==> src/rtl/antirrebote_entradas.sv <==
// antirrebote_entradas: two-channel push-button conditioner.
// Each raw button line is synchronized through two flops and debounced by a
// small per-channel FSM. The debounced level only moves after the synchronized
// input has disagreed with it for CUENTA_ESTABLE consecutive cycles.
// Salida feeds the downstream AND stage directly. Cambio is a one-cycle pulse
// in the cycle Salida takes a new value.
module antirrebote_entradas #(
  parameter int unsigned CUENTA_ESTABLE = 16
) (
  input  logic       Reloj,
  input  logic       Reset_n,
  input  logic [1:0] Boton,
  output logic [1:0] Salida,
  output logic [1:0] Cambio
);

  localparam int unsigned NUM_CANALES = 2;
  localparam int unsigned CW          = $clog2(CUENTA_ESTABLE);

  // The terminal count is one less than the stability window. The ESTABLE->
  // VERIFICANDO transition loads 1, so the level moves on the
  // CUENTA_ESTABLE-th consecutive disagreeing sample.
  localparam logic [CW-1:0] CNT_FIN = CW'(CUENTA_ESTABLE - 1);
  localparam logic [CW-1:0] CNT_UNO = CW'(1);
  localparam logic [CW-1:0] CNT_CERO = '0;

  typedef enum logic {
    ESTABLE     = 1'b0,
    VERIFICANDO = 1'b1
  } estado_t;

  for (genvar i = 0; i < NUM_CANALES; i++) begin : gen_canal

    logic    s1_q, s1_d;
    logic    s2_q, s2_d;
    estado_t estado_q, estado_d;
    logic [CW-1:0] cnt_q, cnt_d;
    logic    salida_q, salida_d;
    logic    cambio_q, cambio_d;

    logic    difiere;
    logic    cuenta_llena;

    // Two-flop synchronizer. Only s2 is looked at by the debounce logic.
    always_comb begin
      s1_d = Boton[i];
      s2_d = s1_q;
    end

    // Qualification conditions shared by next-state and output logic.
    always_comb begin
      difiere      = (s2_q != salida_q);
      cuenta_llena = (cnt_q == CNT_FIN);
    end

    // State register plus all channel flops. The reset is asynchronous.
    always_ff @(posedge Reloj or negedge Reset_n) begin
      if (!Reset_n) begin
        s1_q     <= 1'b0;
        s2_q     <= 1'b0;
        estado_q <= ESTABLE;
        cnt_q    <= CNT_CERO;
        salida_q <= 1'b0;
        cambio_q <= 1'b0;
      end else begin
        s1_q     <= s1_d;
        s2_q     <= s2_d;
        estado_q <= estado_d;
        cnt_q    <= cnt_d;
        salida_q <= salida_d;
        cambio_q <= cambio_d;
      end
    end

    // Next-state logic. Any agreeing sample while verifying counts as a glitch.
    always_comb begin
      estado_d = estado_q;
      unique case (estado_q)
        ESTABLE: begin
          if (difiere) begin
            estado_d = VERIFICANDO;
          end
        end
        VERIFICANDO: begin
          if (!difiere || cuenta_llena) begin
            estado_d = ESTABLE;
          end
        end
        default: estado_d = ESTABLE;
      endcase
    end

    // Output and counter logic. The counter is cleared before it could wrap.
    always_comb begin
      cnt_d    = cnt_q;
      salida_d = salida_q;
      cambio_d = 1'b0;
      unique case (estado_q)
        ESTABLE: begin
          cnt_d = difiere ? CNT_UNO : CNT_CERO;
        end
        VERIFICANDO: begin
          if (!difiere) begin
            cnt_d = CNT_CERO;
          end else if (cuenta_llena) begin
            salida_d = s2_q;
            cambio_d = 1'b1;
            cnt_d    = CNT_CERO;
          end else begin
            cnt_d = cnt_q + CNT_UNO;
          end
        end
        default: begin
          cnt_d = CNT_CERO;
        end
      endcase
    end

    // Registered outputs go straight to the ports.
    assign Salida[i] = salida_q;
    assign Cambio[i] = cambio_q;

  end : gen_canal

endmodule
==> config.mk <==
export PLATFORM = ihp-sg13g2
export DESIGN_NAME = antirrebote_entradas
export DESIGN_NICKNAME = d
export VERILOG_FILES = /design/src/rtl/antirrebote_entradas.sv
export SDC_FILE = /design/constraint.sdc
export NUM_CORES = 1
export LEC_CHECK = 0
export ABC_AREA = 1
export BUFFER_PORTS_ARGS = -buffer_cell sg13g2_buf_2
export CORE_AREA = 25 25 88 91
export CTS_CLUSTER_DIAMETER = 80
export CTS_CLUSTER_SIZE = 6
export DETAILED_ROUTE_END_ITERATION = 10
export DIE_AREA = 0 0 113 116
export GPL_ROUTABILITY_DRIVEN = 0
export MAX_ROUTING_LAYER = Metal4
export PLACE_DENSITY_LB_ADDON = 0.15
export SLEW_MARGIN = 20
export SYNTH_ARGS = -nofsm -noshare
export SYNTH_HDL_FRONTEND = slang
export SYNTH_SLANG_ARGS = --single-unit
==> constraint.sdc <==
create_clock -name Reloj -period 0.8 [get_ports Reloj]
set_input_delay 0.12 -clock Reloj [delete_from_list [all_inputs] [get_ports Reloj]]
set_output_delay 0.12 -clock Reloj [all_outputs]
set_load 0.01 [all_outputs]
# [Word-level counts from Yosys, hierarchy flattened]
# Cells that the tools add are included.
[totals] regBits=18 latchBits=0 mem_bits_rw=0 rom_bits=0 input_bits=4 out_inout_bits=4 elab_cells=46 memories=0
[classes] addsub=2 n_mul=0 div_mod_pow=0 magnitude_cmp=0 eq_ne=4 n_shift=0 n_mux=20 bitwise_logic=2 reduce_logical=6
[ops] operator="$mux W4" count=4
[ops] operator="$pmux W4 S2" count=2
[ops] operator="$mux W1" count=12
[ops] operator="$add A4 B1 Y4 const B" count=2
[ops] operator="$eq A4 B4 Y1 const B" count=2
[ops] operator="$reduce_and A3 Y1" count=2
[ops] operator="$pmux W1 S2" count=2
[ops] operator="$logic_not A1 Y1" count=2
[ops] operator="$logic_or A1 B1 Y1" count=2
[ops] operator="$ne A1 B1 Y1" count=2
[ops] operator="$not A1 Y1" count=2

# [Longest topological paths before layout]
# Gate-level depths: netlist of run 1.
[logic_depth] ltp_word=5 mapped_depth=5 ltp_nobuf=5

# [Worst setup path after synthesis of run 1]
# OpenSTA, ideal clock, no wires.
[synth_path] kind="register -> register" startpoint="register gen_canal[0].cnt_q[0]" endpoint="register gen_canal[0].salida_q" setup_time_ns=0.119 arrival_ns=0.487 slack_ns=0.194 stages_incl_launch_ff=5 path_buffers=0 synth_period_minus_slack_ns=0.606 path_cell_list="dfrbpq_1 nand2_2 nor3_2 nand3_1 nand2_1"
[synth_via] elab_chain_len=2
[synth_lines] element="start, declared" line="37" rtl="logic [CW-1:0] cnt_q, cnt_d;"
[synth_lines] element="start signal, assigned" line="69" rtl="cnt_q <= cnt_d;"
[synth_lines] element="$eq A4 B4 Y1" line="53" rtl="cuenta_llena = (cnt_q == CNT_FIN);"
[synth_lines] element="$reduce_and A3 Y1 (no line)"
[synth_lines] element="end signal, assigned" line="70" rtl="salida_q <= salida_d;"
[synth_lines] element="end, declared" line="38" rtl="logic salida_q, salida_d;"
# No other way between the ends.
# A chain may end at the register's enable or synchronous reset.

# [Final worst setup path of run 1]
# Ends and elaborated chain as after synthesis.

==> key figures, run 1 <==
Timing
  – Setup ws final: 115 ps
  – Setup TNS: 0 ps
  – Final setup violating endpoints: 0
  – Final hold vios: 0
  – Worst-Margin Slew: 127 ps
  – Max Clock Skew: ~1.2 ps
  – Highest clock rate: 1460 MHz
  – Fin crit period: 685 ps
  – Final Max Tran Viols: 0
  – Max-fanout violation count: 0
  – Unrepaired setup endpoints after global routing: false
  – Max-slew headroom: 94.9%
  – Period utilization: 85.7%

Yosys
  – Top cell type's share of synthesized area: between 60% and 70%
  – Syn. warnings: 1
  – Synth cell types: 13
  – Most used DFF post-synth: dfrbpq_1
  – Compound-Gate Fraction of Synth Area: 2.79%
  – Most frequent cells after synthesis: 18 x dfrbpq_1, 8 x inv_1, 6 x nor2_1, 6 x nor3_1
  – Top-count cell post-synth: dfrbpq_1
  – Post-synthesis xor/xnor area fraction: 2.23%
  – Largest family of logic cells by synthesized area: simple AND/OR/NAND/NOR gates
  – Yosys reg bits: 18
  – Post-synthesis mux area share: 0%
  – Cells after Synth: 66
  – Area leader, netlist: dfrbpq_1
  – Syn_nets: 70
  – Area contributors post-synth: dfrbpq_1 68%, nor3_1 4.2%, inv_1 3.4%, nand2_2 3.4%, nor2_1 3.4%
  – Avg Inst Size Synth: 19.7 um^2
  – Simple-gate share of the synthesized area: 21.5%
  – Syn Std Cell Area: 1300 um^2
  – Seq/Total Area, Yosys: 67.9%

Cells and area
  – Reg area: 882 um^2
  – Share of cells above drive strength 1: between 20% and 30%
  – Area of the multi-input gates: 345 um^2
  – Ant. Diodes: 0
  – Post-Layout Inst Area: 1440 um^2
  – Fin cells: 80
  – Nets: 84
  – Final design utilization: 35.9%
  – Layout area overhead: 10.9%
  – # fillers: between 200 and 300

Critical path
  – CP endpoint kind: register
  – Cell Chain, Critical Path: nand2_2 -> nor3_2 -> nand3_1 -> nand2_1
  – Startpoint Class: register
  – Worst r2r path cells: 4
  – Crit-path max FO: 4
  – Worst EP arrival: between 700 and 800 ps
  – CP max stage delay: approximately 220 ps
  – Critical-path top delay cell: dfrbpq_1
  – WP data required: 870 ps
  – Kind of critical path: register to register

Global routing
  – GRT overflow: 0
  – Initial antenna violation count: 0
  – Largest net degree at the start of global routing: 9
  – Number of global-route vias before repair: around 480
  – GRT Util Overall: 2.86%
  – First-pass GRT wire length: 2660 um

Route
  – Via count: 438
  – DR pass1 iterations: 2
  – Via density: ~5.5
  – Final WL: 1600 um
  – Antenna Nets Post-Route: 0
  – # DRC: 0
  – Wire per inst: approximately 20 um
  – DRT iter0 DRCs: 27

Die
  – Die outline height: 116 um
  – Die area: 13,100 um^2
  – Cell Rows: 17
  – Die Wd: 113 um
  – TAP cells: 0
  – Core Region: 4010 um^2
  – # IOs: 8
  – Starting density of the core: 32.4%

Job
  – Max-Cap Viols: 0

CTS
  – Setup repair bufs after CTS: 0
  – Bufs on Longest Clock Path: 2
  – CTS H-tree lvls: 2
  – Post-CTS sizing: 0
  – CTS tree: built
  – Clock Latency Late Sink: 180 ps
  – Clock Pin Slew Worst Setup and Hold Paths: 60 ps
  – Sink Count: 18
  – Num CTS Buffers: 5
  – Root Buffer: buf_2

Power
  – PwrDens: 1120 nW/um^2
  – Static leakage: 164 nW
  – VDD IR max: 5540 uV

Status
  – Status: completed

Placed design
  – Dpl cells: 71
  – Port-buffer cells: 7
  – Worst slack, placed: about 130 ps
  – Placed wire-length estimate: approximately 1200 um
  – Placed instance area: 1350 um^2

Min path
  – Hold Crit Class: input pin to async pin
sequential cells by signal, indices dropped and copies added, names as in the netlist:
| register | flops |
|---|---|
| gen_canal.cnt_q | 8 |
| gen_canal.cambio_q | 2 |
| gen_canal.estado_q | 2 |
| gen_canal.s1_q | 2 |
| gen_canal.s2_q | 2 |
| gen_canal.salida_q | 2 |
critical path, delay by kind of cell, from the launching register on:
kind / cells / cell delay (ps)
DFF: 1 / 220
and+or+nand+nor: 4 / 340
stage by stage:
stage               hold WS, ps  total power, W
CTS                        3.64         0.00162
global route                144         0.00166
floorplan                   152         0.00127
finish                      155         0.00161
global placement            186         0.00130
detailed placement          186         0.00130
worst paths after layout:
path,startpoint,to,slack (ps)
setup / recovery,gen_canal[0].cnt_q[0],gen_canal[0].salida_q,110
hold / removal,Reset_n,gen_canal[0].cnt_q[0],150
setup reg to reg,gen_canal[0].cnt_q[0],gen_canal[0].salida_q,110
hold reg to reg,gen_canal[1].s1_q,gen_canal[1].s2_q,200
max in group asynchronous,Reset_n,gen_canal[1].cnt_q[3],450
min in group Reloj,gen_canal[1].s1_q,gen_canal[1].s2_q,200
layer usage:
metal   vias to the layer above  track usage [%]  routed length (um)
Metal5                        -                -                   0
Metal4                        0                0                   2
Metal3                        2             4.06                 834
Metal2                      190             4.22                 765
Metal1                      246                -                   -
cell type report:
| class | instances | share of cell area [%] |
|---|---|---|
| Sequential cell | 18 | 61.2 |
| Clock buffer | 5 | 3.15 |
| Multi-Input combinational cell | 36 | 23.9 |
| Timing Repair Buffer | 11 | 7.93 |
| Clock inverter | 2 | 0.756 |
| Inverter | 8 | 3.02 |
report_power, final:
group / internal, W / switching [W]
combinational: 0.0000194 / 0.0000257
sequential: 0.00123 / 0.0000117
clock: 0.000132 / 0.000195
total: 0.00138 / 0.000232
cell families (layout without fill, tap and decap cells):
kind of cell    after synthesis  in the layout
buf+inv                      12             26
compound gates                4              4
flops                        18             18
simple gates                 30             30
xor+xnor                      2              2
cell usage in the layout (no fill, tap or decap):
| cell | count |
|---|---|
| xor2_1 | 2 |
| dfrbpq_1 | 18 |
| dlygate4sd3_1 | 2 |
| nand2_2 | 4 |
| nand3_1 | 4 |
| nor3_2 | 2 |
| nor2_2 | 2 |
| buf_2 | 14 |
| inv_1 | 10 |
| nor3_1 | 6 |
| nor2b_1 | 2 |
| nor2_1 | 6 |
| a21oi_1 | 4 |
| nand2_1 | 4 |
what timing repair did:
item	4_1_cts	5_1_grt
endpoints found under the setup margin	0	0
endpoints found under the hold margin	0	2
hold buffers	0	2
(Power assumes the default switching activity.)
==> run 2, diff against run 1 <==
==> constraint.sdc (replaced) <==
create_clock -name Reloj -period 0.9 [get_ports Reloj]
set_input_delay 0.135 -clock Reloj [delete_from_list [all_inputs] [get_ports Reloj]]
set_output_delay 0.135 -clock Reloj [all_outputs]
set_load 0.01 [all_outputs]
==> run 2 against run 1 <==
  * Clock skew rose by 4.7 ps
  * Total power fell by 12%
  * Routed wire length barely moved
  * Design area fell by 2.3%
==> key figures, run 2 (synthesized netlist as in run 1, its figures left out) <==
Status
  – Status: completed

CTS
  – Hold Buf Count CTS: 0
  – Sink Count: 18
  – Clock Pin Slew Worst Setup and Hold Paths: 60 ps
  – Clock Latency Late Sink: 190 ps
  – Bufs on Longest Clock Path: 2
  – CTS tree: built
  – CTS H-tree lvls: 2
  – Setup repair bufs after CTS: 0
  – Num CTS Buffers: 5
  – Post-CTS sizing: 0
  – Root Buffer: buf_2

Power
  – Internal power: 0.00122 W
  – Sequential power share: 77.3%
  – Static leakage: approximately 170 nW
  – Sw Share: 14.3%
  – PwrDens: roughly 1000 nW/um^2
  – VDD IR max: between 6000 and 7000 uV
  – NetSw: approximately 0.0002 W
  – Share of power burned in the clock network: 20.3%
  – Comb pwr share: 2.4%

Cells and area
  – # fillers: about 260
  – Layout area overhead: 8.38%
  – Max FFs per register: 8
  – Commonest non-fill, non-tap cell in the layout: dfrbpq_1
  – Most frequent cells in the layout: 18 x dfrbpq_1, 14 x buf_2, 10 x inv_1
  – Ant. Diodes: 0
  – Fin cells: 78
  – Top reg by flops: gen_canal.cnt_q
  – Share of cells above drive strength 1: 28.2%
  – Nets: 82

Route
  – Antenna Nets Post-Route: 0
  – DRT iter0 DRCs: 12
  – DR pass1 iterations: 3
  – Wire per inst: ~20 um
  – Final WL: 1600 um
  – Via count: approximately 430
  – # DRC: 0
  – Via density: 5.54

Die
  – # IOs: 8
  – Die Wd: 113 um
  – Die area: 13,100 um^2
  – Cell Rows: 17
  – Die outline height: 116 um
  – Core Region: 4010 um^2
  – TAP cells: 0
  – Starting density of the core: 32.4%

Critical path
  – Crit-path max FO: 4
  – Worst EP arrival: 760 ps
  – Cell Chain, Critical Path: nand2_2 -> nor3_2 -> nand3_1 -> nand2_1
  – Buffers plus inverters on the worst setup path: 0
  – Reg-to-Reg Start: gen_canal[0].cnt_q[0]
  – CP endpoint kind: register
  – Startpoint Class: register
  – Kind of critical path: register to register
  – Worst r2r path cells: 4
  – Worst R2R End: gen_canal[0].salida_q
  – Family with the most delay on the worst path: simple AND/OR/NAND/NOR gates
  – R2R setup slack: 210 ps
  – Critical-path top delay cell: dfrbpq_1
  – CP max stage delay: 210 ps
  – WP data required: 970 ps

Timing
  – Worst-Margin Slew: 133 ps
  – Max-fanout violation count: 0
  – Final Max Tran Viols: 0
  – Final hold vios: 0
  – Max-slew headroom: a little over nine tenths
  – Fin crit period: 689 ps
  – Max Clock Skew: roughly 5.9 ps
  – Setup TNS: 0 ps
  – Unrepaired setup endpoints after global routing: false
  – Final setup violating endpoints: 0
  – Period utilization: 76.6%
  – Highest clock rate: 1450 MHz

Global routing
  – First-pass GRT wire length: 2770 um
  – GRT Util Overall: ~2.9%
  – Largest net degree at the start of global routing: 9
  – Initial antenna violation count: 0
  – Number of global-route vias before repair: around 510
  – GRT overflow: 0

Placed design
  – Port-buffer cells: 7
  – Dpl cells: 71
  – Placed wire-length estimate: 1160 um

Min path
  – Hold Crit Class: input pin to register
  – Hold Path Cell Cnt: 1
  – Hold Path End: gen_canal[1].s1_q
  – Worst hold start: Boton[1]

Job
  – Max-Cap Viols: 0
run 2: power groups by stage:
stage	logic [W]	registers (W)	clock network [W]
2_1_floorplan	0.0000154	0.00112	0
3_3_place_gp	0.0000356	0.00112	0
3_5_place_dp	0.0000352	0.00112	0
4_1_cts	0.0000356	0.00110	0.000306
5_1_grt	0.0000404	0.00110	0.000330
6_report	0.0000343	0.00110	0.000289
run 2: worst register-to-register path, stage delays in order, from the launching register on:
cell and delay, ps:
dfrbpq_1 210, nand2_2 80, nor3_2 130, nand3_1 100, nand2_1 60
run 2: cell type report:
| type | count | area (um^2) | share of cell area, % |
|---|---|---|---|
| Sequential cell | 18 | 882 | 62.6 |
| Timing Repair Buffer | 9 | 81.6 | 5.80 |
| Clock inverter | 2 | 10.9 | 0.773 |
| Inverter | 8 | 43.5 | 3.09 |
| Clock buffer | 5 | 45.4 | 3.22 |
| Multi-Input combinational cell | 36 | 345 | 24.5 |
run 2: worst max-delay path by stage:
stage,from,endpoint,slack (ps),depth (start not counted)
after global routing,gen_canal[0].cnt_q[0],gen_canal[0].salida_q,100,4
after detailed placement,gen_canal[0].salida_q,gen_canal[0].cnt_q[1],230,3
final,gen_canal[0].cnt_q[0],gen_canal[0].salida_q,210,4
after CTS,gen_canal[0].cnt_q[0],gen_canal[0].salida_q,210,4
after floorplan,gen_canal[0].cnt_q[0],gen_canal[0].salida_q,290,4
after global placement,gen_canal[0].cnt_q[0],gen_canal[0].salida_q,220,4
run 2: through the flow:
| stage | setup slack, ps | cell area (um^2) | power [W] | hold slack, ps | utilization, % |
|---|---|---|---|---|---|
| finish | 211 | 1410 | 0.00142 | 31.1 | 35.1 |
| floorplan | 294 | 1300 | 0.00113 | 167 | - |
| CTS | 206 | 1410 | 0.00144 | 17.8 | 35.1 |
| global placement | 219 | 1350 | 0.00115 | 187 | 33.7 |
| global route | 98.7 | 1410 | 0.00147 | 0.314 | 35.1 |
| detailed placement | 228 | 1350 | 0.00115 | 184 | 33.7 |
run 2: routing by layer:
layer / wire length, um / track usage (%) / share of wire (%) / vias up
Metal3: 862 / 4.20 / 54 / 2
Metal4: 18 / 0 / 1.1 / 0
Metal1: - / - / - / 244
Metal2: 721 / 4.04 / 45 / 186
Metal5: 0 / - / 0 / -
==> run 3, diff against run 2 <==
--- a/config.mk
+++ b/config.mk
@@ -5,7 +5,7 @@
 export SDC_FILE = /design/constraint.sdc
 export NUM_CORES = 1
 export LEC_CHECK = 0
-export ABC_AREA = 1
+export ABC_AREA = 0
 export BUFFER_PORTS_ARGS = -buffer_cell sg13g2_buf_2
 export CORE_AREA = 25 25 88 91
 export CTS_CLUSTER_DIAMETER = 80
==> constraint.sdc (replaced) <==
create_clock -name Reloj -period 0.8 [get_ports Reloj]
set_input_delay 0.12 -clock Reloj [delete_from_list [all_inputs] [get_ports Reloj]]
set_output_delay 0.12 -clock Reloj [all_outputs]
set_load 0.01 [all_outputs]
==> run 3 against run 2 <==
  * Global-route usage is 0.12 points lower
  * Via count is 5.6% lower
  * Hold slack better by 83 ps
  * Clock power is 10% higher
  * Critical path depth is 1 lower
  * Register-to-register slack worse by 140 ps
  * Core utilization is 0.90 points higher
==> key figures, run 3 <==
Yosys
  – Cells after Synth: 56
  – Seq/Total Area, Yosys: 69.6%
  – Top cell type's share of synthesized area: between 60% and 70%
  – Avg Inst Size Synth: approximately 23 um^2
  – Yosys reg bits: 18
  – Most frequent cells after synthesis: 18 x dfrbpq_1, 6 x nor2_1
  – Top-count cell post-synth: dfrbpq_1
  – Area contributors post-synth: dfrbpq_1 70%, xnor2_1 4.6%, xor2_1 4.6%, nor2_1 3.4%, mux2_1 2.9%
  – Syn Std Cell Area: 1270 um^2
  – Syn. warnings: 1
  – Most used DFF post-synth: dfrbpq_1
  – Syn_nets: 60
  – Synth cell types: 14
  – Area leader, netlist: dfrbpq_1

CTS
  – Num CTS Buffers: 5
  – Root Buffer: buf_2
  – Clock Pin Slew Worst Setup and Hold Paths: 60 ps
  – CTS H-tree lvls: 2
  – Sink Count: 18
  – Setup repair bufs after CTS: 0
  – Bufs on Longest Clock Path: 2
  – Post-CTS sizing: 0
  – Clock Latency Late Sink: 190 ps
  – CTS tree: built

Critical path
  – CP endpoint kind: register
  – R2R setup slack: about 68 ps
  – Reg-to-Reg Start: gen_canal[1].cnt_q[2]
  – Worst EP arrival: slightly above 800 ps
  – Kind of critical path: register to register
  – Crit path capture: gen_canal[1].salida_q
  – Crit. Startpoint: gen_canal[1].cnt_q[2]
  – Startpoint Class: register
  – Crit-path max FO: 4
  – Worst r2r path cells: 3
  – WP data required: 880 ps
  – Worst R2R End: gen_canal[1].salida_q

Global routing
  – Number of global-route vias before repair: 433
  – Largest net degree at the start of global routing: 9
  – Initial antenna violation count: 0
  – GRT Util Overall: around 2.7%
  – GRT overflow: 0
  – First-pass GRT wire length: 2600 um

Cells and area
  – Post-Layout Inst Area: 1440 um^2
  – Fin cells: 75
  – Top reg by flops: gen_canal.cnt_q
  – Nets: 79
  – Share of cells above drive strength 1: 18.7%
  – Commonest non-fill, non-tap cell in the layout: dfrbpq_1
  – Most frequent cells in the layout: 18 x dfrbpq_1, 14 x buf_2, 6 x nor2_1
  – # fillers: 251
  – Layout area overhead: 14.0%
  – Ant. Diodes: 0
  – Max FFs per register: 8

Die
  – Die area: 13,100 um^2
  – # IOs: 8
  – Die outline height: about 120 um
  – Cell Rows: 17
  – Die Wd: 113 um
  – Core Region: roughly 4000 um^2
  – Starting density of the core: 31.6%
  – TAP cells: 0

Timing
  – Unrepaired setup endpoints after global routing: false
  – Final Max Tran Viols: 0
  – Max Clock Skew: 7.62 ps
  – Setup TNS: 0 ps
  – Final hold vios: 0
  – Final setup violating endpoints: 0
  – Period utilization: 91.5%
  – Highest clock rate: 1370 MHz
  – Setup ws final: 67.7 ps
  – Max-fanout violation count: 0
  – Max-slew headroom: 94.1%
  – Worst-Margin Slew: 147 ps
  – Fin crit period: between 700 and 800 ps

Placed design
  – Placed wire-length estimate: 1180 um
  – Dpl cells: 66
  – Port-buffer cells: 7
  – Placed instance area: approximately 1400 um^2
  – Worst slack, placed: 52.0 ps

Route
  – Final WL: 1550 um
  – # DRC: 0
  – Wl on Metal2: between 800 and 900 um
  – Antenna Nets Post-Route: 0
  – DR WL Metal3: between 700 and 800 um
  – DR pass1 iterations: 3
  – DRT iter0 DRCs: 7
  – Wire per inst: 20.7 um
  – Via count: roughly 410
  – Wire length on Metal4: 0 um
  – Via density: around 5.4

Status
  – Status: completed

Job
  – Max-Cap Viols: 0

Min path
  – Hold Crit Class: input pin to async pin

Power
  – VDD IR max: 6660 uV
  – Static leakage: approximately 170 nW
  – PwrDens: around 1100 nW/um^2
[run 3: per-layer routing]
metal   GRT usage (%)  vias to the layer above  share of wire (%)
Metal1              -                      231                  -
Metal2           4.61                      177                 53
Metal3           3.44                        0                 47
Metal4              0                        0                  0
Metal5              -                        -                  0
[run 3: logic make-up (layout without fill, tap and decap cells)]
group | count (synthesis) | after routing | synth area share, %
buf+inv | 4 | 23 | 2.29
mux | 2 | 2 | 2.87
flops | 18 | 18 | 69.6
xor+xnor | 8 | 8 | 9.17
simple gates | 22 | 22 | 14.6
compound gates | 2 | 2 | 1.43
[run 3: final cells by class]
| type | count | area (um^2) | share of cell area (%) |
|---|---|---|---|
| timing repair buffer | 16 | 151 | 10.4 |
| clock inverter | 2 | 10.9 | 0.754 |
| clock buffer | 5 | 45.4 | 3.14 |
| sequential | 18 | 882 | 61.1 |
| multi-input combinational | 34 | 356 | 24.6 |
[run 3: worst max-delay path, cell delays in order, from the launching register on]
cell	delay (ps)
dfrbpq_1	220
and2_1	100
nand4_1	140
mux2_1	170
[run 3: where the power goes]
group          switching [W]  internal, W
combinational      0.0000223    0.0000239
sequential         0.0000144      0.00123
clock               0.000187     0.000131
[run 3: how the worst min path moves through the flow]
stage	end	slack, ps	cells after the start
CTS	gen_canal[0].s1_q	10	1
global route	gen_canal[1].cnt_q[2]	100	1
floorplan	gen_canal[0].s1_q	150	0
detailed placement	gen_canal[0].s2_q	190	0
global placement	gen_canal[1].s2_q	190	0
finish	gen_canal[1].cnt_q[2]	110	1
[run 3: stage by stage]
step | power (W) | hold slack [ps] | utilization (%)
floorplan | 0.00128 | 152 | -
global placement | 0.00130 | 186 | 33.8
detailed placement | 0.00130 | 186 | 33.8
CTS | 0.00162 | 10.2 | 35.2
global route | 0.00167 | 96.1 | 36.0
finish | 0.00161 | 115 | 36.0
[run 3: repair_timing]
action | 4_1_cts | 5_1_grt
hold buffers | 0 | 2
endpoints found under the hold margin | 0 | 2
endpoints found under the setup margin | 0 | 1
